The PDK used here is ASAP7 with modified .lib files: the timing, capacitance and power values were changed, while the .lef, .gds and wire RC files are unchanged. All results below are for the modified .lib, and differ from what the original PDK gives.

==> config.mk <==
export PLATFORM = asap7
export DESIGN_NAME = fetch_unit_flat
export DESIGN_NICKNAME = d
export VERILOG_FILES = /design/src/rtl/fetch_unit_pkg.sv /design/src/rtl/fetch_unit_if.sv /design/src/rtl/fetch_unit_next_pc_sel.sv /design/src/rtl/fetch_unit.sv /design/src/flat_wrapper.sv
export SDC_FILE = /design/constraint.sdc
export NUM_CORES = 1
export LEC_CHECK = 0
export ABC_AREA = 1
export BC_NLDM_LIB_FILES = /design/modified/asap7sc7p5t_AO_RVT_FF_nldm_211120.lib /design/modified/asap7sc7p5t_INVBUF_RVT_FF_nldm_220122.lib /design/modified/asap7sc7p5t_OA_RVT_FF_nldm_211120.lib /design/modified/asap7sc7p5t_SIMPLE_RVT_FF_nldm_211120.lib /design/modified/asap7sc7p5t_SEQ_RVT_FF_nldm_220123.lib
export CORE_MARGIN = 1
export CORE_UTILIZATION = 45
export CORNER = BC
export DETAILED_ROUTE_END_ITERATION = 10
export DONT_BUFFER_PORTS = 1
export GPL_ROUTABILITY_DRIVEN = 0
export PLACE_DENSITY_LB_ADDON = 0.15
export SLEW_MARGIN = 20
export SYNTH_ARGS = -nofsm -noshare
export SYNTH_HDL_FRONTEND = slang
export SYNTH_SLANG_ARGS = --single-unit
export TNS_END_PERCENT = 20
==> constraint.sdc <==
# times in ps, capacitances in fF
create_clock -name clk -period 440 [get_ports clk]
set_input_delay 88 -clock clk [delete_from_list [all_inputs] [get_ports clk]]
set_output_delay 88 -clock clk [all_outputs]
set_load 1 [all_outputs]
==> src/rtl/fetch_unit_pkg.sv <==
// Shared constants for the instruction-fetch stage: FSM encoding and default parameters.
package fetch_unit_pkg;

  localparam int unsigned TAMANHO       = 32;
  localparam int unsigned ENDERECAMENTO = 10;

  localparam logic [31:0] DEF_RESET_PC  = 32'h0000_0000;
  localparam logic [31:0] DEF_HALT_WORD = 32'hFFFF_FFFF;

  localparam logic [1:0] ST_IDLE   = 2'd0;
  localparam logic [1:0] ST_RUN    = 2'd1;
  localparam logic [1:0] ST_HALTED = 2'd2;

endpackage

==> src/rtl/fetch_unit_if.sv <==
// Fetch-stage bus: instruction-memory port plus decode-side redirect/stall and results.
interface fetch_unit_if #(
  parameter int unsigned tamanho = 32
);

  logic [tamanho-1:0] Address;
  logic [tamanho-1:0] i_out;
  logic               stall;
  logic               branch_taken;
  logic [tamanho-1:0] branch_offset;
  logic               jump;
  logic [25:0]        jump_target;
  logic               jr;
  logic [tamanho-1:0] jr_addr;
  logic [tamanho-1:0] instr;
  logic [tamanho-1:0] pc_out;
  logic [tamanho-1:0] pc_plus4;
  logic               instr_valid;
  logic               halt;
  logic               fault;

  modport master (
    output Address, instr, pc_out, pc_plus4, instr_valid, halt, fault,
    input  i_out, stall, branch_taken, branch_offset, jump, jump_target, jr, jr_addr
  );

  modport slave (
    input  Address, instr, pc_out, pc_plus4, instr_valid, halt, fault,
    output i_out, stall, branch_taken, branch_offset, jump, jump_target, jr, jr_addr
  );

endinterface

==> src/rtl/fetch_unit_next_pc_sel.sv <==
// Next-PC selection: redirect target computation, jr > jump > branch priority, fault detection.
module fetch_unit_next_pc_sel #(
  parameter int unsigned tamanho       = 32,
  parameter int unsigned enderecamento = 10
) (
  input  logic [tamanho-1:0] pc_i,
  input  logic [tamanho-1:0] pc_plus4_i,
  input  logic               redirect_en_i,
  input  logic               branch_taken_i,
  input  logic [tamanho-1:0] branch_offset_i,
  input  logic               jump_i,
  input  logic [25:0]        jump_target_i,
  input  logic               jr_i,
  input  logic [tamanho-1:0] jr_addr_i,
  output logic [tamanho-1:0] next_pc_c_o,
  output logic               redirect_c_o,
  output logic               fault_c_o
);

  // Pick the next PC; redirects only apply to a valid instruction in the IR.
  always_comb begin
    next_pc_c_o  = pc_i + tamanho'(4);
    redirect_c_o = 1'b0;
    if (redirect_en_i) begin
      if (jr_i) begin
        next_pc_c_o  = jr_addr_i;
        redirect_c_o = 1'b1;
      end else if (jump_i) begin
        next_pc_c_o  = tamanho'({pc_plus4_i[tamanho-1 -: 4], jump_target_i, 2'b00});
        redirect_c_o = 1'b1;
      end else if (branch_taken_i) begin
        next_pc_c_o  = pc_plus4_i + (branch_offset_i << 2);
        redirect_c_o = 1'b1;
      end
    end
  end

  // Misaligned or beyond the instruction memory; wrap-around also ends up here.
  assign fault_c_o = (next_pc_c_o[1:0] != 2'b00) ||
                     (next_pc_c_o[tamanho-1:enderecamento+2] != '0);

endmodule

==> src/rtl/fetch_unit.sv <==
// Instruction-fetch stage: PC, instruction register and IDLE/RUN/HALTED control.
module fetch_unit
  import fetch_unit_pkg::*;
#(
  parameter int unsigned        tamanho       = TAMANHO,
  parameter int unsigned        enderecamento = ENDERECAMENTO,
  parameter logic [tamanho-1:0] RESET_PC      = tamanho'(DEF_RESET_PC),
  parameter logic [tamanho-1:0] HALT_WORD     = tamanho'(DEF_HALT_WORD)
) (
  input logic          clk,
  input logic          rst_n,
  fetch_unit_if.master bus
);

  logic [1:0]         state_q, state_d;
  logic [tamanho-1:0] pc_q, pc_d;
  logic [tamanho-1:0] instr_q, instr_d;
  logic [tamanho-1:0] pc_out_q, pc_out_d;
  logic [tamanho-1:0] pc_plus4_q, pc_plus4_d;
  logic               valid_q, valid_d;
  logic               halt_q, halt_d;
  logic               fault_q, fault_d;

  logic [tamanho-1:0] next_pc_c;
  logic               redirect_c;
  logic               fault_c;

  fetch_unit_next_pc_sel #(
    .tamanho       (tamanho),
    .enderecamento (enderecamento)
  ) u_next_pc_sel (
    .pc_i            (pc_q),
    .pc_plus4_i      (pc_plus4_q),
    .redirect_en_i   (valid_q),
    .branch_taken_i  (bus.branch_taken),
    .branch_offset_i (bus.branch_offset),
    .jump_i          (bus.jump),
    .jump_target_i   (bus.jump_target),
    .jr_i            (bus.jr),
    .jr_addr_i       (bus.jr_addr),
    .next_pc_c_o     (next_pc_c),
    .redirect_c_o    (redirect_c),
    .fault_c_o       (fault_c)
  );

  // State and datapath registers with asynchronous clear.
  always_ff @(posedge clk or negedge rst_n) begin
    if (!rst_n) begin
      state_q    <= ST_IDLE;
      pc_q       <= RESET_PC;
      instr_q    <= '0;
      pc_out_q   <= '0;
      pc_plus4_q <= tamanho'(4);
      valid_q    <= 1'b0;
      halt_q     <= 1'b0;
      fault_q    <= 1'b0;
    end else begin
      state_q    <= state_d;
      pc_q       <= pc_d;
      instr_q    <= instr_d;
      pc_out_q   <= pc_out_d;
      pc_plus4_q <= pc_plus4_d;
      valid_q    <= valid_d;
      halt_q     <= halt_d;
      fault_q    <= fault_d;
    end
  end

  // Next-state logic: halt word and faults stop fetch, redirects squash one slot.
  always_comb begin
    state_d    = state_q;
    pc_d       = pc_q;
    instr_d    = instr_q;
    pc_out_d   = pc_out_q;
    pc_plus4_d = pc_plus4_q;
    valid_d    = valid_q;
    halt_d     = halt_q;
    fault_d    = fault_q;
    case (state_q)
      ST_IDLE: begin
        state_d = ST_RUN;
        valid_d = 1'b0;
      end
      ST_RUN: begin
        if (!bus.stall) begin
          if (valid_q && (instr_q == HALT_WORD)) begin
            state_d = ST_HALTED;
            halt_d  = 1'b1;
            valid_d = 1'b0;
          end else if (fault_c) begin
            state_d = ST_HALTED;
            halt_d  = 1'b1;
            fault_d = 1'b1;
            valid_d = 1'b0;
          end else if (redirect_c) begin
            pc_d    = next_pc_c;
            instr_d = '0;
            valid_d = 1'b0;
          end else begin
            pc_d       = next_pc_c;
            instr_d    = bus.i_out;
            pc_out_d   = pc_q;
            pc_plus4_d = pc_q + tamanho'(4);
            valid_d    = 1'b1;
          end
        end
      end
      ST_HALTED: begin
        valid_d = 1'b0;
      end
      default: begin
        state_d = ST_IDLE;
      end
    endcase
  end

  assign bus.Address     = pc_q;
  assign bus.instr       = instr_q;
  assign bus.pc_out      = pc_out_q;
  assign bus.pc_plus4    = pc_plus4_q;
  assign bus.instr_valid = valid_q;
  assign bus.halt        = halt_q;
  assign bus.fault       = fault_q;

endmodule

==> src/flat_wrapper.sv <==
// flat-port wrapper written by rule: the top's interface ports become plain ports
module fetch_unit_flat import fetch_unit_pkg::*;
#(
  parameter int unsigned        tamanho       = TAMANHO,
  parameter int unsigned        enderecamento = ENDERECAMENTO,
  parameter logic [tamanho-1:0] RESET_PC      = tamanho'(DEF_RESET_PC),
  parameter logic [tamanho-1:0] HALT_WORD     = tamanho'(DEF_HALT_WORD)
)
  (clk, rst_n, bus_Address, bus_instr, bus_pc_out, bus_pc_plus4, bus_instr_valid, bus_halt, bus_fault, bus_i_out, bus_stall, bus_branch_taken, bus_branch_offset, bus_jump, bus_jump_target, bus_jr, bus_jr_addr);
  fetch_unit_if #(.tamanho(tamanho)) bus_i ();
  input logic clk;
  input logic rst_n;
  output wire logic [$bits(bus_i.Address)-1:0] bus_Address;
  output wire logic [$bits(bus_i.instr)-1:0] bus_instr;
  output wire logic [$bits(bus_i.pc_out)-1:0] bus_pc_out;
  output wire logic [$bits(bus_i.pc_plus4)-1:0] bus_pc_plus4;
  output wire logic [$bits(bus_i.instr_valid)-1:0] bus_instr_valid;
  output wire logic [$bits(bus_i.halt)-1:0] bus_halt;
  output wire logic [$bits(bus_i.fault)-1:0] bus_fault;
  input wire logic [$bits(bus_i.i_out)-1:0] bus_i_out;
  input wire logic [$bits(bus_i.stall)-1:0] bus_stall;
  input wire logic [$bits(bus_i.branch_taken)-1:0] bus_branch_taken;
  input wire logic [$bits(bus_i.branch_offset)-1:0] bus_branch_offset;
  input wire logic [$bits(bus_i.jump)-1:0] bus_jump;
  input wire logic [$bits(bus_i.jump_target)-1:0] bus_jump_target;
  input wire logic [$bits(bus_i.jr)-1:0] bus_jr;
  input wire logic [$bits(bus_i.jr_addr)-1:0] bus_jr_addr;
  assign bus_Address = bus_i.Address;
  assign bus_instr = bus_i.instr;
  assign bus_pc_out = bus_i.pc_out;
  assign bus_pc_plus4 = bus_i.pc_plus4;
  assign bus_instr_valid = bus_i.instr_valid;
  assign bus_halt = bus_i.halt;
  assign bus_fault = bus_i.fault;
  assign bus_i.i_out = bus_i_out;
  assign bus_i.stall = bus_stall;
  assign bus_i.branch_taken = bus_branch_taken;
  assign bus_i.branch_offset = bus_branch_offset;
  assign bus_i.jump = bus_jump;
  assign bus_i.jump_target = bus_jump_target;
  assign bus_i.jr = bus_jr;
  assign bus_i.jr_addr = bus_jr_addr;
  fetch_unit #(.tamanho(tamanho), .enderecamento(enderecamento), .RESET_PC(RESET_PC), .HALT_WORD(HALT_WORD)) u_core (.clk(clk), .rst_n(rst_n), .bus(bus_i));
endmodule
==> asap7_excerpts/config.mk <==
# Some lines of asap7/config.mk
# A value set with ?= is a default, which the design's own settings replace.
export DONT_USE_CELLS          = *x1p*_ASAP7* *xp*_ASAP7*
export DONT_USE_CELLS          += SDF* ICG*
export MIN_ROUTING_LAYER       ?= M2
export MIN_CLK_ROUTING_LAYER   ?= M4
export MAX_ROUTING_LAYER       ?= M7
==> asap7_excerpts/tech.lef <==
# Some lines of asap7/lef/asap7_tech_1x_201209.lef
LAYER M2
  TYPE ROUTING ;
  DIRECTION HORIZONTAL ;
  WIDTH 0.018 ;
  PITCH 0.045 0.036 ;
END M2
LAYER M3
  TYPE ROUTING ;
  DIRECTION VERTICAL ;
  PITCH 0.036 ;
  WIDTH 0.018 ;
END M3
LAYER M4
  TYPE ROUTING ;
  DIRECTION HORIZONTAL ;
  PITCH 0.048 ;
  WIDTH 0.024 ;
END M4
LAYER M5
  TYPE ROUTING ;
  DIRECTION VERTICAL ;
  PITCH 0.048 ;
  WIDTH 0.024 ;
END M5
LAYER M6
  TYPE ROUTING ;
  DIRECTION HORIZONTAL ;
  PITCH 0.064 ;
  WIDTH 0.032 ;
END M6
LAYER M7
  TYPE ROUTING ;
  DIRECTION VERTICAL ;
  PITCH 0.064 ;
  WIDTH 0.032 ;
  TYPE ROUTING ;
  DIRECTION VERTICAL ;
END M7
# Some lines of asap7/lef/asap7sc7p5t_28_R_1x_220121a.lef
SITE asap7sc7p5t
  CLASS CORE ;
  SIZE 0.054 BY 0.270 ;
END asap7sc7p5t
==> asap7_excerpts/setRC.tcl <==
# Some lines of asap7/setRC.tcl
# kohm/um and fF/um, for estimates until the routed wires are extracted.
set_layer_rc -layer M2 -resistance 4.62311E-02 -capacitance 1.84542E-01
set_layer_rc -layer M3 -resistance 3.63251E-02 -capacitance 1.53955E-01
set_layer_rc -layer M4 -resistance 2.03083E-02 -capacitance 1.89434E-01
set_layer_rc -layer M5 -resistance 1.93005E-02 -capacitance 1.71593E-01
set_layer_rc -layer M6 -resistance 1.18619E-02 -capacitance 1.76146E-01
set_layer_rc -layer M7 -resistance 1.25311E-02 -capacitance 1.47030E-01
set_wire_rc -signal -resistance 3.23151E-02 -capacitance 1.73323E-01
set_wire_rc -clock -resistance 5.13971E-02 -capacitance 1.44549E-01
==> asap7_excerpts/modified/cells.lib <==
/* Modified .lib (not the original ASAP7 values) */
/* Excerpt of the modified library that the flow read. Cells: for some kinds of gate, the type with
   the most total area after synthesis (run 1). It also covers part of the worst setup path after
   synthesis (run 1). Some of that path's arcs have their delay table, with only the index points
   near the path's slews and loads. Of an arc's conditions, only those that set its delay on the
   path are kept. Further tables are examples, with their first few index points only. All files
   have the units and conditions of the first. Other cells, attributes and tables are omitted. */
/* /design/modified/asap7sc7p5t_AO_RVT_FF_nldm_211120.lib (modified) */
library (asap7sc7p5t_AO_RVT_FF_nldm_211120) {
  delay_model : table_lookup;
  capacitive_load_unit (1,ff);
  leakage_power_unit : "1pW";
  time_unit : "1ps";
  voltage_unit : "1V";
  nom_voltage : 0.77;
  lu_table_template (delay_template_7x7_x1) {
    variable_1 : input_net_transition;
    variable_2 : total_output_net_capacitance;
  }
  cell (AOI21x1_ASAP7_75t_R) {
    area : 0.11664;
    leakage_power () {
      value : 41.2042;
    }
    pin (Y) {
      direction : output;
      function : "(!A1 * !B) + (!A2 * !B)";
      timing () {
        related_pin : "A2";
        timing_sense : negative_unate;
        timing_type : combinational;
        cell_rise (delay_template_7x7_x1) {
          index_1 ("5, 10");
          index_2 ("0.72, 1.44, 2.88, 5.76");
          values ( \
            "6.51532, 8.11663, 11.2996, 17.5873", \
            "7.5469, 9.17001, 12.3503, 18.6351" \
          );
        }
      }
    }
    pin (A1) {
      direction : input;
      capacitance : 1.47535;
      rise_capacitance : 1.4557;
      fall_capacitance : 1.47535;
    }
    pin (A2) {
      direction : input;
      capacitance : 1.29683;
      rise_capacitance : 1.29572;
      fall_capacitance : 1.29683;
    }
    pin (B) {
      direction : input;
      capacitance : 1.47753;
      rise_capacitance : 1.47753;
      fall_capacitance : 1.47456;
    }
  }
}
/* /design/modified/asap7sc7p5t_INVBUF_RVT_FF_nldm_220122.lib (modified) */
library (asap7sc7p5t_INVBUF_RVT_FF_nldm_211120) {
  lu_table_template (delay_template_7x7_x1) {
    variable_1 : input_net_transition;
    variable_2 : total_output_net_capacitance;
  }
  power_lut_template (power_template_7x7_x1) {
    variable_1 : input_transition_time;
    variable_2 : total_output_net_capacitance;
  }
  cell (BUFx2_ASAP7_75t_R) {
    area : 0.0729;
    leakage_power () {
      value : 50.4476;
    }
    pin (Y) {
      direction : output;
      function : "A";
    }
    pin (A) {
      direction : input;
      capacitance : 0.732843;
      rise_capacitance : 0.732843;
      fall_capacitance : 0.732417;
    }
  }
  cell (BUFx3_ASAP7_75t_R) {
    area : 0.08748;
    pin (Y) {
      direction : output;
      function : "A";
      timing () {
        related_pin : "A";
        timing_sense : positive_unate;
        timing_type : combinational;
        cell_fall (delay_template_7x7_x1) {
          index_1 ("5, 10");
          index_2 ("11.52, 23.04");
          values ( \
            "13.2059, 18.8331", \
            "14.2042, 19.8399" \
          );
        }
      }
    }
    pin (A) {
      direction : input;
      capacitance : 0.880762;
      rise_capacitance : 0.880575;
      fall_capacitance : 0.880762;
    }
  }
  cell (INVx1_ASAP7_75t_R) {
    area : 0.04374;
    leakage_power () {
      value : 24.7883;
    }
    pin (Y) {
      direction : output;
      function : "!A";
      timing () {
        related_pin : "A";
        timing_sense : negative_unate;
        timing_type : combinational;
        cell_rise (delay_template_7x7_x1) {
          index_1 ("5, 10, 20");
          index_2 ("1.44, 2.88");
          values ( \
            "6.32393, 9.73535", \
            "7.80744, 11.2035", \
            "10.2836, 14.3061" \
          );
        }
      }
      internal_power () {
        related_pin : "A";
        rise_power (power_template_7x7_x1) {
          index_1 ("5, 10");
          index_2 ("0.72, 1.44, 2.88");
          values ( \
            "0.140503, 0.144705, 0.148153", \
            "0.13528, 0.137809, 0.140369" \
          );
        }
      }
    }
    pin (A) {
      direction : input;
      capacitance : 0.936691;
      rise_capacitance : 0.936639;
      fall_capacitance : 0.936691;
    }
  }
}
/* /design/modified/asap7sc7p5t_OA_RVT_FF_nldm_211120.lib (modified) */
library (asap7sc7p5t_OA_RVT_FF_nldm_211120) {
  lu_table_template (delay_template_7x7_x1) {
    variable_1 : input_net_transition;
    variable_2 : total_output_net_capacitance;
  }
  power_lut_template (power_template_7x7_x1) {
    variable_1 : input_transition_time;
    variable_2 : total_output_net_capacitance;
  }
  cell (OA21x2_ASAP7_75t_R) {
    area : 0.10206;
    pin (Y) {
      direction : output;
      function : "(A1 * B) + (A2 * B)";
      timing () {
        related_pin : "A1";
        timing_sense : positive_unate;
        timing_type : combinational;
        cell_rise (delay_template_7x7_x1) {
          index_1 ("5, 10, 20, 40");
          index_2 ("1.44, 2.88, 5.76");
          values ( \
            "9.31026, 10.8166, 13.397", \
            "10.1802, 11.687, 14.2653", \
            "11.8481, 13.3394, 15.9124", \
            "14.2927, 15.8213, 18.4251" \
          );
        }
      }
    }
    pin (A1) {
      direction : input;
      capacitance : 0.791497;
      rise_capacitance : 0.780954;
      fall_capacitance : 0.791497;
    }
    pin (A2) {
      direction : input;
      capacitance : 0.830067;
      rise_capacitance : 0.830067;
      fall_capacitance : 0.829979;
    }
    pin (B) {
      direction : input;
      capacitance : 0.814491;
      rise_capacitance : 0.814491;
      fall_capacitance : 0.805443;
    }
  }
  cell (OAI21x1_ASAP7_75t_R) {
    area : 0.11664;
    leakage_power () {
      value : 66.8495;
    }
    pin (Y) {
      direction : output;
      function : "(!A1 * !A2) + (!B)";
      internal_power () {
        related_pin : "B";
        when : "(!A1 * A2)";
        rise_power (power_template_7x7_x1) {
          index_1 ("5, 10");
          index_2 ("0.72, 1.44, 2.88");
          values ( \
            "0.58283, 0.5941, 0.609774", \
            "0.569329, 0.576129, 0.590498" \
          );
        }
      }
    }
    pin (A1) {
      direction : input;
      capacitance : 1.58619;
      rise_capacitance : 1.58619;
      fall_capacitance : 1.5679;
    }
    pin (A2) {
      direction : input;
      capacitance : 1.38102;
      rise_capacitance : 1.37934;
      fall_capacitance : 1.38102;
    }
    pin (B) {
      direction : input;
      capacitance : 1.76498;
      rise_capacitance : 1.76419;
      fall_capacitance : 1.76498;
    }
  }
}
/* /design/modified/asap7sc7p5t_SIMPLE_RVT_FF_nldm_211120.lib (modified) */
library (asap7sc7p5t_SIMPLE_RVT_FF_nldm_250407) {
  lu_table_template (delay_template_7x7) {
    variable_1 : input_net_transition;
    variable_2 : total_output_net_capacitance;
  }
  cell (AND2x2_ASAP7_75t_R) {
    area : 0.08748;
    cell_leakage_power : 96.8729;
    leakage_power () {
      value : 96.8729;
    }
    pin (Y) {
      direction : output;
      function : "(A * B)";
      timing () {
        related_pin : "A";
        timing_sense : positive_unate;
        timing_type : combinational;
        cell_rise (delay_template_7x7) {
          index_1 ("10, 20");
          index_2 ("1.44, 2.88");
          values ( \
            "12.0415, 13.9725", \
            "13.3861, 15.3274" \
          );
        }
      }
    }
    pin (A) {
      direction : input;
      capacitance : 0.644701;
      rise_capacitance : 0.644701;
      fall_capacitance : 0.631829;
    }
    pin (B) {
      direction : input;
      capacitance : 0.657793;
      rise_capacitance : 0.656798;
      fall_capacitance : 0.657793;
    }
  }
  cell (FAx1_ASAP7_75t_R) {
    area : 0.20412;
    pin (CON) {
      direction : output;
      function : "(!A * !B) + (!A * !CI) + (!B * !CI)";
      timing () {
        related_pin : "CI";
        timing_sense : negative_unate;
        timing_type : combinational;
        when : "(!A * B)";
        cell_rise (delay_template_7x7) {
          index_1 ("10, 20, 40");
          index_2 ("1.44, 2.88");
          values ( \
            "10.9084, 15.3312", \
            "12.6856, 17.113", \
            "16.1052, 20.796" \
          );
        }
      }
    }
    pin (SN) {
      direction : output;
      function : "(A * B * !CI) + (A * !B * CI) + (!A * B * CI) + (!A * !B * !CI)";
    }
    pin (A) {
      direction : input;
      capacitance : 2.65626;
      rise_capacitance : 2.65626;
      fall_capacitance : 2.65382;
    }
    pin (B) {
      direction : input;
      capacitance : 2.91457;
      rise_capacitance : 2.91032;
      fall_capacitance : 2.91457;
    }
    pin (CI) {
      direction : input;
      capacitance : 2.14668;
      rise_capacitance : 2.14375;
      fall_capacitance : 2.14668;
    }
  }
  cell (MAJx2_ASAP7_75t_R) {
    area : 0.13122;
    cell_leakage_power : 136.354;
    leakage_power () {
      value : 136.354;
    }
    pin (Y) {
      direction : output;
      function : "(A * B) + (A * C) + (B * C)";
    }
    pin (A) {
      direction : input;
      capacitance : 0.858116;
      rise_capacitance : 0.858116;
      fall_capacitance : 0.857718;
    }
    pin (B) {
      direction : input;
      capacitance : 1.62591;
      rise_capacitance : 1.61155;
      fall_capacitance : 1.62591;
    }
    pin (C) {
      direction : input;
      capacitance : 1.40018;
      rise_capacitance : 1.39686;
      fall_capacitance : 1.40018;
    }
  }
  cell (NAND2x1_ASAP7_75t_R) {
    area : 0.08748;
    cell_leakage_power : 56.2276;
    leakage_power () {
      value : 56.2276;
    }
    pin (Y) {
      direction : output;
      function : "(!A) + (!B)";
      timing () {
        related_pin : "A";
        timing_sense : negative_unate;
        timing_type : combinational;
        cell_rise (delay_template_7x7) {
          index_1 ("5, 10, 20");
          index_2 ("0.72, 1.44");
          values ( \
            "8.37534, 10.5378", \
            "10.1455, 12.3209", \
            "13.2778, 15.8662" \
          );
        }
      }
    }
    pin (A) {
      direction : input;
      capacitance : 1.13293;
      rise_capacitance : 1.13293;
      fall_capacitance : 1.09758;
    }
    pin (B) {
      direction : input;
      capacitance : 1.13458;
      rise_capacitance : 1.13289;
      fall_capacitance : 1.13458;
    }
  }
  cell (NOR2x1_ASAP7_75t_R) {
    area : 0.08748;
    cell_leakage_power : 43.1205;
    leakage_power () {
      value : 43.1205;
    }
    pin (Y) {
      direction : output;
      function : "(!A * !B)";
      timing () {
        related_pin : "A";
        timing_sense : negative_unate;
        timing_type : combinational;
        cell_fall (delay_template_7x7) {
          index_1 ("20, 40, 80");
          index_2 ("1.44, 2.88, 5.76");
          values ( \
            "11.617, 15.0267, 21.0997", \
            "15.0123, 19.4435, 26.6711", \
            "19.5122, 25.3626, 34.8452" \
          );
        }
      }
    }
    pin (A) {
      direction : input;
      capacitance : 1.35091;
      rise_capacitance : 1.30541;
      fall_capacitance : 1.35091;
    }
    pin (B) {
      direction : input;
      capacitance : 1.3692;
      rise_capacitance : 1.3692;
      fall_capacitance : 1.36677;
    }
  }
  cell (OR2x2_ASAP7_75t_R) {
    area : 0.08748;
    cell_leakage_power : 72.6233;
    leakage_power () {
      value : 72.6233;
    }
    pin (Y) {
      direction : output;
      function : "(A) + (B)";
    }
    pin (A) {
      direction : input;
      capacitance : 0.620049;
      rise_capacitance : 0.606432;
      fall_capacitance : 0.620049;
    }
    pin (B) {
      direction : input;
      capacitance : 0.617805;
      rise_capacitance : 0.617805;
      fall_capacitance : 0.617189;
    }
  }
  cell (OR5x1_ASAP7_75t_R) {
    area : 0.11664;
    pin (Y) {
      direction : output;
      function : "(A) + (B) + (C) + (D) + (E)";
      timing () {
        related_pin : "B";
        timing_sense : positive_unate;
        timing_type : combinational;
        cell_fall (delay_template_7x7) {
          index_1 ("10, 20");
          index_2 ("0.72, 1.44");
          values ( \
            "18.0025, 19.9998", \
            "19.3067, 21.3057" \
          );
        }
      }
    }
    pin (A) {
      direction : input;
      capacitance : 0.612727;
      rise_capacitance : 0.612727;
      fall_capacitance : 0.610671;
    }
    pin (B) {
      direction : input;
      capacitance : 0.564276;
      rise_capacitance : 0.551971;
      fall_capacitance : 0.564276;
    }
    pin (C) {
      direction : input;
      capacitance : 0.562112;
      rise_capacitance : 0.549209;
      fall_capacitance : 0.562112;
    }
    pin (D) {
      direction : input;
      capacitance : 0.56255;
      rise_capacitance : 0.548645;
      fall_capacitance : 0.56255;
    }
    pin (E) {
      direction : input;
      capacitance : 0.606581;
      rise_capacitance : 0.59179;
      fall_capacitance : 0.606581;
    }
  }
  cell (TIEHIx1_ASAP7_75t_R) {
    area : 0.04374;
    cell_leakage_power : 0.908088;
    leakage_power () {
      value : 0.908088;
    }
    pin (H) {
      direction : output;
      function : "1";
    }
  }
  cell (XOR2x2_ASAP7_75t_R) {
    area : 0.16038;
    cell_leakage_power : 149.834;
    leakage_power () {
      value : 149.834;
    }
    pin (Y) {
      direction : output;
      function : "(A * !B) + (!A * B)";
      timing () {
        related_pin : "A";
        timing_sense : non_unate;
        timing_type : combinational;
        cell_rise (delay_template_7x7) {
          index_1 ("5, 10");
          index_2 ("1.44, 2.88, 5.76");
          values ( \
            "20.185, 22.444, 26.2896", \
            "21.4671, 23.7298, 27.5746" \
          );
        }
      }
    }
    pin (A) {
      direction : input;
      capacitance : 1.1452;
      rise_capacitance : 1.05653;
      fall_capacitance : 1.1452;
    }
    pin (B) {
      direction : input;
      capacitance : 1.244;
      rise_capacitance : 1.244;
      fall_capacitance : 1.23648;
    }
  }
}
/* /design/modified/asap7sc7p5t_SEQ_RVT_FF_nldm_220123.lib (modified) */
library (asap7sc7p5t_SEQ_RVT_FF_nldm_220123) {
  lu_table_template (delay_template_7x7) {
    variable_1 : input_net_transition;
    variable_2 : total_output_net_capacitance;
  }
  power_lut_template (passive_power_template_7x1) {
    variable_1 : input_transition_time;
  }
  cell (DFFASRHQNx1_ASAP7_75t_R) {
    area : 0.37908;
    leakage_power () {
      value : 112.496;
    }
    pin (QN) {
      direction : output;
      function : "IQN";
      timing () {
        related_pin : "CLK";
        timing_sense : non_unate;
        timing_type : rising_edge;
        cell_rise (delay_template_7x7) {
          index_1 ("5, 10");
          index_2 ("0.72, 1.44, 2.88");
          values ( \
            "23.2747, 25.4998, 29.1724", \
            "24.2292, 26.4606, 30.135" \
          );
        }
      }
    }
    pin (CLK) {
      direction : input;
      capacitance : 0.568562;
      rise_capacitance : 0.568562;
      fall_capacitance : 0.568343;
      internal_power () {
        when : "(!D * !RESETN * !SETN * !QN)";
        rise_power (passive_power_template_7x1) {
          index_1 ("5, 10, 20");
          values ( \
            "0.324465, 0.31977, 0.315223" \
          );
        }
      }
    }
    pin (D) {
      direction : input;
      capacitance : 0.704475;
      rise_capacitance : 0.704475;
      fall_capacitance : 0.701177;
    }
    pin (RESETN) {
      direction : input;
      capacitance : 0.907287;
      rise_capacitance : 0.907287;
      fall_capacitance : 0.904342;
    }
    pin (SETN) {
      direction : input;
      capacitance : 1.31584;
      rise_capacitance : 1.31318;
      fall_capacitance : 1.31584;
    }
    ff (IQN,IQNN) {
      clear : "!SETN";
      clocked_on : "CLK";
      next_state : "!D";
      preset : "!RESETN";
    }
  }
}
Results with the modified .lib:
The excerpt's cells in the synthesized netlist (run 1)
instances and area
  cell type         count  total area (µm²)
  DFFASRHQNx1       131    49.659
  OAI21x1           252    29.393
  OA21x2            90     9.185
  INVx1             196    8.573
  NAND2x1           91     7.961
  XOR2x2            30     4.811
  NOR2x1            52     4.549
  AND2x2            48     4.199
  AOI21x1           25     2.916
  OR2x2             32     2.799
  BUFx2             30     2.187
  BUFx3             14     1.225
  MAJx2             5      0.656
  OR5x1             4      0.467
  FAx1              1      0.204
  TIEHIx1           1      0.044
  other types (26)  175    22.395
  total             1177   151.224

Cell delays on the worst setup path before layout (run 1)
Ideal clock, no wire load.

launch
  path type = input-to-reg
  arrival at the input port = 88.0 ps

arcs
  cell type  timing arc  edge in and out  input transition (ps)  load (fF)  cell delay (ps)  arrival at the output (ps)
  INVx1      A -> Y      fall -> rise     0.0                    2.09       6.4              94.4
  NOR2x1     B -> Y      rise -> fall     11.9                   2.15       10.1             104.4
  FAx1       CI -> CON   fall -> rise     16.0                   2.44       15.0             119.5
  NOR2x1     A -> Y      rise -> fall     26.6                   2.75       16.1             135.6
  OAI21x1    A2 -> Y     fall -> rise     19.2                   5.01       13.0             148.6
  OA21x2     A1 -> Y     rise -> rise     20.8                   3.22       13.7             162.4
  OA21x2     A1 -> Y     rise -> rise     8.3                    3.22       11.7             174.1
  OAI21x1    A2 -> Y     rise -> fall     8.2                    2.66       6.3              180.4
  AOI21x1    A2 -> Y     fall -> rise     9.7                    2.02       10.4             190.8
  AND2x2     A -> Y      rise -> rise     15.1                   0.78       11.8             202.6
  OA21x2     A1 -> Y     rise -> rise     5.2                    1.38       9.3              211.9
  OAI21x1    A2 -> Y     rise -> fall     5.1                    0.62       3.5              215.4
  OR2x2      B -> Y      fall -> fall     6.7                    1.30       10.4             225.8
  OR4x1      D -> Y      fall -> fall     4.8                    2.77       20.6             246.4
  OR5x1      B -> Y      fall -> fall     12.7                   0.88       18.8             265.2
  BUFx3      A -> Y      fall -> fall     7.7                    14.57      15.2             280.4
  BUFx12f    A -> Y      fall -> fall     16.7                   14.19      11.4             291.8
  OAI21x1    A2 -> Y     fall -> rise     6.7                    0.70       4.7              296.5

at the end point
  arrival = 296.5 ps
  data required time = 430.6 ps
  path slack = 134.1 ps

Results with the modified .lib:
==> results of run 1 <==
[cell families after synthesis]
group	share of synthesized area, %
AOI/OAI and AO/OA	33.0
and+or+nand+nor	17.8
buffers and inverters	10.5
DFF	32.8
xor gates and xnor gates	5.30
adders and majority gates	0.569
other	0.0289
[final timing paths]
path | from | to | slack [ps] | cells past startpoint
worst max-delay path | bus_jr | u_core.bus.Address[9] | 107 | 12
worst min-delay path | u_core.bus.Address[4] | u_core.bus.pc_out[4] | 25 | 1
worst max register to register | u_core.bus.instr_valid | u_core.bus.Address[9] | 114 | 12
worst min register to register | u_core.bus.Address[4] | u_core.bus.pc_out[4] | 25 | 1
max in group asynchronous | rst_n | u_core.bus.pc_plus4[22] | 328 | 0
min in group asynchronous | rst_n | u_core.bus.instr[8] | 35 | 0
[critical path, cell delays in order]
cell,delay (ps)
OR3x1_ASAP7_75t_R,15
AND2x2_ASAP7_75t_R,20
INVx2_ASAP7_75t_R,32
NAND3x1_ASAP7_75t_R,35
OAI21x1_ASAP7_75t_R,7
OR3x1_ASAP7_75t_R,12
OR2x2_ASAP7_75t_R,10
OR2x2_ASAP7_75t_R,13
OR4x1_ASAP7_75t_R,17
BUFx6f_ASAP7_75t_R,11
OAI21x1_ASAP7_75t_R,18
OAI21x1_ASAP7_75t_R,7
[layer usage]
layer / GRT usage, % / wire [um] / vias up
M7: 0 / 0 / -
M1: - / - / 3941
M5: 2.71 / 150 / 0
M2: 25.2 / 1400 / 5984
M6: 0 / 0 / 0
M4: 5.27 / 465 / 165
M3: 21.1 / 1730 / 642
[power by group through the flow]
| stage | clock [mW] | combinational, mW | sequential (mW) |
|---|---|---|---|
| final | 0.679 | 0.965 | 0.496 |
| after global routing | 0.698 | 1.01 | 0.500 |
| after CTS | 0.685 | 0.968 | 0.497 |
| after detailed placement | 0 | 0.967 | 0.501 |
| after global placement | 0 | 0.962 | 0.501 |
| after floorplan | 0 | 1.01 | 0.489 |
[state kept, by name, indices dropped and copies added, names as in the netlist]
signal                  count
u_core.bus.Address         32
u_core.bus.fault            1
u_core.bus.halt             1
u_core.bus.instr           32
u_core.bus.instr_valid      1
u_core.bus.pc_out          30
u_core.bus.pc_plus4        32
u_core.state_q              2
[through the flow]
| stage | cell area (sq um) | power, mW | utilization (%) |
|---|---|---|---|
| 2_1_floorplan | 157 | 1.50 | - |
| 3_3_place_gp | 156 | 1.46 | 47.2 |
| 3_5_place_dp | 156 | 1.47 | 47.2 |
| 4_1_cts | 162 | 2.15 | 49.0 |
| 5_1_grt | 162 | 2.20 | 49.0 |
| 6_report | 162 | 2.14 | 49.0 |
[layout by cell type (no fill, tap or decap), types with 4 or more instances in the layout]
cell / count
AND2x2_ASAP7_75t_R: 48
AND3x1_ASAP7_75t_R: 5
AND4x1_ASAP7_75t_R: 5
AND5x1_ASAP7_75t_R: 5
AO21x1_ASAP7_75t_R: 20
AO22x1_ASAP7_75t_R: 14
AOI21x1_ASAP7_75t_R: 25
AOI22x1_ASAP7_75t_R: 18
BUFx10_ASAP7_75t_R: 16
BUFx3_ASAP7_75t_R: 12
DFFASRHQNx1_ASAP7_75t_R: 131
INVx1_ASAP7_75t_R: 194
INVx2_ASAP7_75t_R: 11
INVx3_ASAP7_75t_R: 7
MAJx2_ASAP7_75t_R: 5
NAND2x1_ASAP7_75t_R: 91
NAND3x1_ASAP7_75t_R: 7
NOR2x1_ASAP7_75t_R: 52
OA211x2_ASAP7_75t_R: 4
OA21x2_ASAP7_75t_R: 90
OAI21x1_ASAP7_75t_R: 252
OAI22x1_ASAP7_75t_R: 7
OR2x2_ASAP7_75t_R: 32
OR3x1_ASAP7_75t_R: 9
OR4x1_ASAP7_75t_R: 20
OR5x1_ASAP7_75t_R: 4
TIEHIx1_ASAP7_75t_R: 131
XNOR2x2_ASAP7_75t_R: 20
XOR2x2_ASAP7_75t_R: 30
[area by class of cell]
class                      instances  share of cell area (%)
multi-input combinational        778                    53.0
inverter                         207                    5.73
timing repair buffer              15                   0.920
sequential                       131                    30.7
clock buffer                      23                    3.23
tap                              134                    2.42
clock inverter                     9                   0.478
tie                              131                    3.54
==> impl_metrics.env, run 1 <==
export IMPL_p_switching_uw=982
export IMPL_fp_dieArea_sq_um=413
export IMPL_floorplan_die_height_um=20.3
export IMPL_setup_worst_path_start_class="input port"
export IMPL_cts_repair_resized=0
export IMPL_endpoint_kind="flop"
export IMPL_num_antenna_cells=0
export IMPL_fin_tns_setup_ps=0
export IMPL_initial_util_pct=45.8
export IMPL_final_critical_path_setup_slack_ps=107
export IMPL_port_buffer_count=0
export IMPL_die_x_um=20.3
export IMPL_finish_net_count=1410
export IMPL_synth_commonest_cells="OAI21x1_ASAP7_75t_R, INVx1_ASAP7_75t_R, DFFASRHQNx1_ASAP7_75t_R"
export IMPL_mapped_cell_area_sq_um=151
export IMPL_vdd_ir_drop_worst_mv=6.48
export IMPL_crit_type="in -> reg"
export IMPL_ant_nets=0
export IMPL_largest_net_degree_at_the_start_of_global_routing=132
export IMPL_synth_warning_count=1
export IMPL_worst_path_max_fanout=45
export IMPL_worstPathRequired_ps=475
export IMPL_synth_cells=1177
export IMPL_post_place_cells=1396
export IMPL_hold_path_class="reg -> reg"
export IMPL_asyncSetResetFlopFracSynth_pct=100
export IMPL_cts_post_setup_buffers_inserted=0
export IMPL_synth_cell_types=42
export IMPL_max_frequency_mhz=3000
export IMPL_number_of_non_filler_instances_in_the_completed_layout=1428
export IMPL_cell_taking_the_most_area_after_synthesis="DFFASRHQNx1_ASAP7_75t_R"
export IMPL_core_rowCount=67
export IMPL_cellInternalPower_mw=1.16
export IMPL_cts_tree="built"
export IMPL_wl_per_cell_um=2.63
export IMPL_yosysSeqAreaShare_pct=32.8
export IMPL_multi_input_combinational_cell_area_sq_um=85.7
export IMPL_fillCellCount=1804
export IMPL_first_global_vias=9726
export IMPL_finalSetupViolations=0
export IMPL_timing_final_hold_violations=0
export IMPL_clk_pin_slew_worst_paths_ps=7
export IMPL_finClkSkew_ps=4.36
export IMPL_syn2layout_area_growth_pct=6.94
export IMPL_clk_latency_ps=43
export IMPL_clk_path_buf_depth=2
export IMPL_run_status="completed"
export IMPL_post_synth_top_count_cell="OAI21x1_ASAP7_75t_R"
export IMPL_cap_viol_max_count=0
export IMPL_dp_worst_setup_slack_ps=79.5
export IMPL_timing_critical_path_arrival_ps=368
export IMPL_gr_usage_all_layers_pct=11.0
export IMPL_ctsHtreeMaxLevel=4
export IMPL_power_leakage_nw=64.4
export IMPL_detail_route_first_pass_iterations=4
export IMPL_post_synth_top_area_fraction_pct=32.8
export IMPL_avgViaCountPerCell=7.52
export IMPL_timing_max_slew_rel_slack_pct=25.1
export IMPL_clockPowerShare_pct=31.7
export IMPL_grt_pass1_wl_um=5620
export IMPL_synth_main_ff_cell="DFFASRHQNx1_ASAP7_75t_R"
export IMPL_final_hold_worst_slack_ps=24.9
export IMPL_post_route_min_period_ps=333
export IMPL_post_route_cells_drive_above_1_share_pct=23.3
export IMPL_ys_ff_latch=131
export IMPL_portion_of_total_power_attributed_to_sequential_cells_pct=23.2
export IMPL_period_share_pct=75.7
export IMPL_hpwl_um=2890
export IMPL_hold_buffers=0
export IMPL_power_density_nw_per_um2=13200
export IMPL_num_io_pins=259
export IMPL_totalWireLength_um=3750
export IMPL_core_area_sq_um=330
export IMPL_syn_area_per_cell_sq_um=0.128
export IMPL_layout_area_seq_sq_um=49.7
export IMPL_grt_overflow_total=0
export IMPL_switching_share_pct=45.9
export IMPL_drt_drc_violations_left=0
export IMPL_total_number_of_vias=10700
export IMPL_slew_viol_final=0
export IMPL_cts_inserted_buffers=17
export IMPL_numClockSinks=131
export IMPL_worstMarginPinSlew_ps=240
export IMPL_synth_top_cells_by_area="DFFASRHQNx1_ASAP7_75t_R, OAI21x1_ASAP7_75t_R, OA21x2_ASAP7_75t_R, INVx1_ASAP7_75t_R, NAND2x1_ASAP7_75t_R"
export IMPL_clockRootBuffer="BUFx4_ASAP7_75t_R"
export IMPL_combPwrFrac_pct=45.1
export IMPL_detail_route_iter0_violations=228
export IMPL_setup_repair_after_global_routing_missed_its_margin="no"
No activity file was read; power rests on OpenSTA's default activity.
==> run 2, diff against run 1 <==
Settings changed: ABC_AREA 1 to 0.
Clock period 440 ps to 290 ps, I/O delays scaled along.
Results with the modified .lib:
==> run 2 against run 1 <==
- the run now ends with setup timing unresolved
- global-route usage rose by 0.23 points
- power fell by 31%
- non-clock buffer count rose by 105
- first-iteration DRC count rose by 41%
- sequential power fell by 4%
- utilization rose by 4.6 points
- clock power rose by 27%
- critical path depth rose by 5
- design area fell by 0.54%
- routed wire length fell by 4.5%
- clock skew rose by 1.1 ps
- largest cell class unchanged
- largest power group is now the clock network
- highest routed layer unchanged
==> impl_metrics.env, run 2 <==
export IMPL_run_status="complete, but fails checks"
export IMPL_failed_checks="setup timing"
export IMPL_post_route_cells_drive_above_1_share_pct=36.7
export IMPL_synth_warning_count=1
export IMPL_p_switching_uw=480
export IMPL_total_number_of_vias=10500
export IMPL_asyncSetResetFlopFracSynth_pct=100
export IMPL_vdd_ir_drop_worst_mv=4.90
export IMPL_final_critical_path_setup_slack_ps=-6.01
export IMPL_timing_final_hold_violations=0
export IMPL_finish_net_count=1386
export IMPL_worst_path_max_fanout=8
export IMPL_ys_ff_latch=131
export IMPL_first_global_vias=9452
export IMPL_period_share_pct=102
export IMPL_finClkSkew_ps=5.42
export IMPL_finalSetupViolations=80
export IMPL_core_rowCount=64
export IMPL_placement_cell_area_sq_um=152
export IMPL_totalWireLength_um=3580
export IMPL_post_synth_top_area_fraction_pct=36.2
export IMPL_synth_commonest_cells="INVx1_ASAP7_75t_R, DFFASRHQNx1_ASAP7_75t_R, AND2x2_ASAP7_75t_R"
export IMPL_timing_critical_path_arrival_ps=327
export IMPL_wl_per_cell_um=2.56
export IMPL_syn_area_per_cell_sq_um=0.132
export IMPL_max_frequency_mhz=3380
export IMPL_hold_path_class="in -> async"
export IMPL_setup_repair_after_global_routing_missed_its_margin="yes"
export IMPL_synth_cell_types=46
export IMPL_r2r_slack_ps=-6
export IMPL_num_antenna_cells=0
export IMPL_detail_route_iter0_violations=321
export IMPL_power_density_nw_per_um2=9240
export IMPL_clk_pin_slew_worst_paths_ps=9
export IMPL_fin_tns_setup_ps=-247
export IMPL_endpoint_of_the_worst_slack_reg_to_reg_timing_path="u_core.bus.pc_out[13]"
export IMPL_hpwl_um=2790
export IMPL_power_leakage_nw=79.3
export IMPL_synth_top_cells_by_area="DFFASRHQNx1_ASAP7_75t_R, INVx1_ASAP7_75t_R, XNOR2x2_ASAP7_75t_R, AOI21x1_ASAP7_75t_R, AND2x2_ASAP7_75t_R"
export IMPL_fp_dieArea_sq_um=378
export IMPL_clockRootBuffer="BUFx4_ASAP7_75t_R"
export IMPL_numClockSinks=131
export IMPL_slew_viol_final=0
export IMPL_drt_drc_violations_left=0
export IMPL_switching_share_pct=32.3
export IMPL_layout_commonest_cell="INVx1_ASAP7_75t_R"
export IMPL_num_io_pins=259
export IMPL_largest_net_degree_at_the_start_of_global_routing=132
export IMPL_ant_nets=0
export IMPL_mapped_cell_area_sq_um=137
export IMPL_worstReg2RegStart="u_core.bus.pc_plus4[2]"
export IMPL_timing_max_slew_rel_slack_pct=1.55
export IMPL_cellInternalPower_mw=1.01
export IMPL_port_buffer_count=0
export IMPL_detail_route_first_pass_iterations=5
export IMPL_cts_inserted_buffers=17
export IMPL_syn2layout_area_growth_pct=17.4
export IMPL_avgViaCountPerCell=7.54
export IMPL_reg2regPathDepth=17
export IMPL_commonest_cells_after_routing_fill_and_taps_aside="INVx1_ASAP7_75t_R, DFFASRHQNx1_ASAP7_75t_R, TIEHIx1_ASAP7_75t_R"
export IMPL_hold_buffers=0
export IMPL_cts_tree="built"
export IMPL_initial_util_pct=45.6
export IMPL_post_route_min_period_ps=296
export IMPL_stdcell_area_sq_um=161
export IMPL_fillCellCount=1673
export IMPL_worstMarginPinSlew_ps=315
export IMPL_post_synth_top_count_cell="INVx1_ASAP7_75t_R"
export IMPL_clk_latency_ps=43
export IMPL_cell_taking_the_most_area_after_synthesis="DFFASRHQNx1_ASAP7_75t_R"
export IMPL_grt_overflow_total=0
export IMPL_synth_main_ff_cell="DFFASRHQNx1_ASAP7_75t_R"
export IMPL_clk_path_buf_depth=2
export IMPL_synth_cells=1038
export IMPL_final_hold_worst_slack_ps=4.73
export IMPL_ctsHtreeMaxLevel=4
export IMPL_endpoint_kind="flop"
export IMPL_crit_type="reg -> reg"
export IMPL_gr_usage_all_layers_pct=11.3
export IMPL_grt_pass1_wl_um=5310
export IMPL_clockPowerShare_pct=58.2
export IMPL_combPwrFrac_pct=9.6
export IMPL_setup_worst_path_start_class="flop"
export IMPL_floorplan_die_height_um=19.5
export IMPL_worstPathRequired_ps=321
export IMPL_portion_of_total_power_attributed_to_sequential_cells_pct=32.2
export IMPL_cap_viol_max_count=0
export IMPL_die_x_um=19.5
export IMPL_yosysSeqAreaShare_pct=36.2
export IMPL_core_area_sq_um=300
## run 2: changes by cell type after synthesis, sizes merged, moves of 42 or more
cell and change:
OAI21 -232, NAND2 -66, OA211 +55, OA21 -48, AOI21 +42
## run 2: worst max path at each step
stage / slack [ps] / to / cells after the start / from
3_3_place_gp: -25 / u_core.bus.pc_plus4[4] / 15 / bus_branch_offset[0]
4_1_cts: -5 / u_core.bus.instr[21] / 18 / u_core.bus.pc_plus4[2]
6_report: -6 / u_core.bus.pc_out[13] / 17 / u_core.bus.pc_plus4[2]
3_5_place_dp: -26 / u_core.bus.pc_out[9] / 16 / bus_branch_offset[0]
2_1_floorplan: -12 / u_core.bus.instr[26] / 15 / bus_branch_offset[0]
5_1_grt: -11 / u_core.bus.instr[1] / 18 / u_core.bus.pc_plus4[2]
## run 2: per-stage QoR
stage	total power, mW	std cells	utilization (%)	worst slack, ps
after floorplan	0.593	1168	-	-12.4
after global placement	0.613	1349	50.6	-25.4
after detailed placement	0.613	1349	50.6	-25.9
after CTS	1.48	1391	53.0	-4.54
after global routing	1.52	1398	53.5	-10.8
final	1.49	1398	53.5	-6.01
## run 2: power by group through the flow
stage / combinational, mW / sequential (mW) / clock [mW]
after floorplan: 0.108 / 0.485 / 0
after global placement: 0.127 / 0.486 / 0
after detailed placement: 0.127 / 0.486 / 0
after CTS: 0.127 / 0.478 / 0.873
after global routing: 0.150 / 0.477 / 0.894
final: 0.143 / 0.478 / 0.864
## run 2: kinds of logic after synthesis
logic type,after synthesis,synth area share [%]
AOI/OAI and AO/OA,304,26.8
adders and majority gates,10,1.01
DFF,131,36.2
other,1,0.0319
xor gates and xnor gates,66,7.72
and+or+nand+nor,274,18.7
buffers and inverters,252,9.51
## run 2: cell type report
class	instances	area, sq um	share of cell area (%)
clock buffer	18	3.60	2.24
tap	128	3.73	2.32
timing repair buffer	120	12.7	7.88
inverter	202	8.84	5.49
sequential	131	49.7	30.9
clock inverter	14	1.79	1.11
multi-input combinational	654	74.8	46.5
tie	131	5.73	3.56
## run 2: what timing repair did
item                       in CTS  in global routing
pin swaps                      10                  6
gates resized for setup        14                 12
setup buffers                   7                  4
setup endpoints to repair     116                127
cloned                          3                  2
## run 2: worst max-delay path, cell delays in order, from the launching register on
cell	delay [ps]
DFFASRHQNx1_ASAP7_75t_R	28
INVx1_ASAP7_75t_R	10
AND2x4_ASAP7_75t_R	12
FAx1_ASAP7_75t_R	12
INVx1_ASAP7_75t_R	9
MAJx2_ASAP7_75t_R	12
MAJx2_ASAP7_75t_R	13
AO32x1_ASAP7_75t_R	22
AO211x2_ASAP7_75t_R	21
AO21x2_ASAP7_75t_R	19
NAND3x1_ASAP7_75t_R	15
AO31x2_ASAP7_75t_R	16
AND5x2_ASAP7_75t_R	19
AND4x2_ASAP7_75t_R	26
NAND2x2_ASAP7_75t_R	10
BUFx6f_ASAP7_75t_R	10
BUFx12f_ASAP7_75t_R	11
AOI21x1_ASAP7_75t_R	8
## run 2: routing by layer
metal,up-vias,track usage (%),routed length [um]
M2,5757,26.3,1340
M4,157,5.50,481
M5,0,3.93,189
M3,779,20.1,1570
M1,3846,-,-
M7,-,0,0
M6,0,0,0
==> run 3, diff against run 2 <==
Settings changed: SYNTH_HIERARCHICAL from default to 1, SYNTH_MINIMUM_KEEP_SIZE from default to 0.
Results with the modified .lib:
==> run 3 against run 2 <==
- the flow still finishes with violations (setup timing)
- design area increased by 14%
- first-iteration DRC count decreased by 27%
- register-to-register slack got worse by 64 ps
- worst setup slack got worse by 64 ps
- maximum frequency decreased by 18%
- non-clock buffer count increased by 105
- clock skew decreased by 0.75 ps
- die area increased by 6.6%
- sequential share of layout area decreased by 3.7 points
- hold slack improved by 8.3 ps
- critical endpoint is now u_core/bus.pc_plus4[27]
- cell count increased by 14%
- clock power increased by 12%
==> impl_metrics.env, run 3 <==
export IMPL_totalPowerFinal_mw=1.97
export IMPL_port_buffer_count=0
export IMPL_clk_path_buf_depth=2
export IMPL_hold_path_class="in -> async"
export IMPL_post_synth_top_area_fraction_pct=33.7
export IMPL_post_synth_top_count_cell="INVx1_ASAP7_75t_R"
export IMPL_cell_taking_the_most_area_after_synthesis="DFFASRHQNx1_ASAP7_75t_R"
export IMPL_timing_critical_path_arrival_ps=391
export IMPL_slew_viol_final=0
export IMPL_synthAdderAreaFrac_pct=2.63
export IMPL_core_rowCount=66
export IMPL_combinational_family_with_the_most_area_after_synthesis="compound AO/OA/AOI/OAI gates"
export IMPL_yosysSeqAreaShare_pct=33.7
export IMPL_grt_busiest_layer="M2"
export IMPL_placement_cell_area_sq_um=174
export IMPL_global_routing_usage_on_m3_pct=22.2
export IMPL_worstReg2RegStart="u_core/bus.Address[5]"
export IMPL_period_share_pct=124
export IMPL_synth_top_cells_by_area="DFFASRHQNx1_ASAP7_75t_R, OA21x2_ASAP7_75t_R, NAND2x1_ASAP7_75t_R, XOR2x2_ASAP7_75t_R, INVx1_ASAP7_75t_R"
export IMPL_clk_latency_ps=43
export IMPL_power_density_nw_per_um2=10800
export IMPL_detail_route_iter0_violations=234
export IMPL_die_x_um=20.1
export IMPL_cts_tree="built"
export IMPL_grt_pass1_wl_um=6010
export IMPL_commonest_cells_after_routing_fill_and_taps_aside="BUFx3_ASAP7_75t_R, INVx1_ASAP7_75t_R, DFFASRHQNx1_ASAP7_75t_R, TIEHIx1_ASAP7_75t_R, OA21x2_ASAP7_75t_R"
export IMPL_wl_per_cell_um=2.56
export IMPL_total_number_of_vias=11900
export IMPL_worstMarginPinSlew_ps=193
export IMPL_ctsHtreeMaxLevel=4
export IMPL_max_frequency_mhz=2780
export IMPL_stdcell_area_sq_um=183
export IMPL_hpwl_um=3190
export IMPL_drt_drc_violations_left=0
export IMPL_num_io_pins=259
export IMPL_syn2layout_area_growth_pct=24.2
export IMPL_fin_tns_setup_ps=-7981
export IMPL_utilization_pct=56.9
export IMPL_r2r_slack_ps=-70
export IMPL_run_status="complete, but fails checks"
export IMPL_number_of_non_filler_instances_in_the_completed_layout=1589
export IMPL_endpoint_of_the_worst_slack_reg_to_reg_timing_path="u_core/bus.pc_plus4[27]"
export IMPL_finalSetupViolations=131
export IMPL_floorplan_die_height_um=20.1
export IMPL_endpoint_kind="flop"
export IMPL_ant_nets=0
export IMPL_asyncSetResetFlopFracSynth_pct=100
export IMPL_numClockSinks=131
export IMPL_synth_compound_area_share_pct=24.4
export IMPL_fp_dieArea_sq_um=403
export IMPL_reg2regPathDepth=19
export IMPL_vdd_ir_drop_worst_mv=5.34
export IMPL_cap_viol_max_count=0
export IMPL_final_critical_path_setup_slack_ps=-70.3
export IMPL_worstPathRequired_ps=321
export IMPL_largest_net_degree_at_the_start_of_global_routing=132
export IMPL_clk_pin_slew_worst_paths_ps=9
export IMPL_setup_repair_after_global_routing_missed_its_margin="yes"
export IMPL_post_route_min_period_ps=360
export IMPL_synth_warning_count=34
export IMPL_dp_worst_setup_slack_ps=-81.6
export IMPL_mapped_cell_area_sq_um=147
export IMPL_final_hold_worst_slack_ps=13.1
export IMPL_core_area_sq_um=321
export IMPL_synth_main_ff_cell="DFFASRHQNx1_ASAP7_75t_R"
export IMPL_detail_route_first_pass_iterations=4
export IMPL_post_place_cells=1549
export IMPL_post_synthesis_xor_xnor_area_fraction_pct=11.0
export IMPL_power_leakage_nw=94.7
export IMPL_cellInternalPower_mw=1.40
export IMPL_portion_of_total_power_attributed_to_sequential_cells_pct=27.3
export IMPL_switching_share_pct=28.7
export IMPL_initial_util_pct=45.8
export IMPL_timing_final_hold_violations=0
export IMPL_worst_path_max_fanout=15
export IMPL_layout_commonest_cell="BUFx3_ASAP7_75t_R"
export IMPL_crit_type="reg -> reg"
export IMPL_totalWireLength_um=4070
export IMPL_gr_usage_all_layers_pct=12.0
export IMPL_num_antenna_cells=0
export IMPL_clockRootBuffer="BUFx4_ASAP7_75t_R"
export IMPL_finClkSkew_ps=4.67
export IMPL_synth_commonest_cells="INVx1_ASAP7_75t_R, DFFASRHQNx1_ASAP7_75t_R, OA21x2_ASAP7_75t_R"
export IMPL_cts_inserted_buffers=17
export IMPL_syn_area_per_cell_sq_um=0.130
export IMPL_finish_net_count=1575
export IMPL_post_synth_and_or_nand_nor_area_fraction_pct=20.2
export IMPL_post_route_cells_drive_above_1_share_pct=45.6
export IMPL_grt_overflow_total=0
export IMPL_clockPowerShare_pct=49.3
export IMPL_avgViaCountPerCell=7.46
export IMPL_failed_checks="setup timing"
export IMPL_setup_worst_path_start_class="flop"
export IMPL_timing_max_slew_rel_slack_pct=39.6
export IMPL_fillCellCount=1762
export IMPL_synth_cell_types=41
export IMPL_first_global_vias=10700
export IMPL_synth_cells=1131
export IMPL_ys_ff_latch=131
export IMPL_layout_area_seq_sq_um=49.7
export IMPL_grt_use_m2_pct=26.7
export IMPL_global_route_usage_m4_pct=5.77
export IMPL_multi_input_combinational_cell_area_sq_um=88.8
export IMPL_p_switching_uw=565
export IMPL_combPwrFrac_pct=23.4
==> run 3: cell count changes after synthesis, moves of 29 or more <==
| cell | change |
|---|---|
| NAND2x1_ASAP7_75t_R | +81 |
| OA21x2_ASAP7_75t_R | +76 |
| AOI21x1_ASAP7_75t_R | -58 |
| XOR2x2_ASAP7_75t_R | +45 |
| INVx1_ASAP7_75t_R | -42 |
| OA211x2_ASAP7_75t_R | -37 |
| AND3x1_ASAP7_75t_R | +29 |
| AO21x1_ASAP7_75t_R | +29 |
| AO22x1_ASAP7_75t_R | +29 |
==> run 3: cell families after synthesis <==
| kind of cell | after synthesis |
|---|---|
| and+or+nand+nor | 326 |
| AOI/OAI and AO/OA | 325 |
| buffers and inverters | 219 |
| DFF | 131 |
| xor gates and xnor gates | 100 |
| adders and majority gates | 29 |
| other | 1 |
==> run 3: power groups by stage <==
stage / registers (mW) / clock network, mW / logic (mW)
floorplan: 0.549 / 0 / 0.349
global placement: 0.544 / 0 / 0.453
detailed placement: 0.544 / 0 / 0.453
CTS: 0.537 / 0.977 / 0.456
global route: 0.537 / 0.999 / 0.475
finish: 0.537 / 0.971 / 0.460
==> run 3: area by class of cell <==
type	count	area share, %
clock buffers	22	2.73
multi-input cells	780	48.6
flip-flops and latches	131	27.2
tie cells	131	3.13
well taps	132	2.11
clock inverters	8	0.327
inverters	160	3.93
repair buffers	225	12.1
==> run 3: per-layer routing <==
metal	share of wire, %	wire (um)
M2	36	1480
M3	44	1810
M4	13	526
M5	6.1	248
M6	0	0
M7	0	0
==> run 3: worst max path at each step <==
stage	startpoint	endpoint	depth (start not counted)
after floorplan	u_core/bus.Address[2]	u_core/bus.Address[26]	20
after global placement	bus_branch_offset[2]	u_core/bus.pc_plus4[21]	18
after detailed placement	bus_branch_offset[2]	u_core/bus.pc_out[17]	18
after CTS	u_core/bus.pc_plus4[2]	u_core/bus.pc_plus4[21]	19
after global routing	u_core/bus.pc_plus4[2]	u_core/bus.pc_plus4[21]	19
final	u_core/bus.Address[5]	u_core/bus.pc_plus4[27]	19
==> run 3: timing repair <==
action | in CTS | in global routing
cloned | 1 | 0
hold buffers | 0 | 0
endpoints found under the setup margin | 131 | 131
setup buffers | 3 | 6
pin swaps | 19 | 13
endpoints found under the hold margin | 0 | 0
gates resized for setup | 34 | 11
==> run 3: critical path: stages (launching register included) <==
cell and delay, ps:
DFFASRHQNx1_ASAP7_75t_R 30, INVx2_ASAP7_75t_R 8, AND5x2_ASAP7_75t_R 25, AND3x4_ASAP7_75t_R 17
AND3x4_ASAP7_75t_R 17, AND5x2_ASAP7_75t_R 25, AND3x1_ASAP7_75t_R 19, AND2x2_ASAP7_75t_R 15
AND3x4_ASAP7_75t_R 16, AND3x4_ASAP7_75t_R 16, XOR2x2_ASAP7_75t_R 16, AO22x2_ASAP7_75t_R 17
OR4x1_ASAP7_75t_R 17, OR4x2_ASAP7_75t_R 20, OR3x1_ASAP7_75t_R 13, AO21x2_ASAP7_75t_R 20
BUFx3_ASAP7_75t_R 12, BUFx12f_ASAP7_75t_R 10, NAND2x2_ASAP7_75t_R 10, OA21x2_ASAP7_75t_R 9
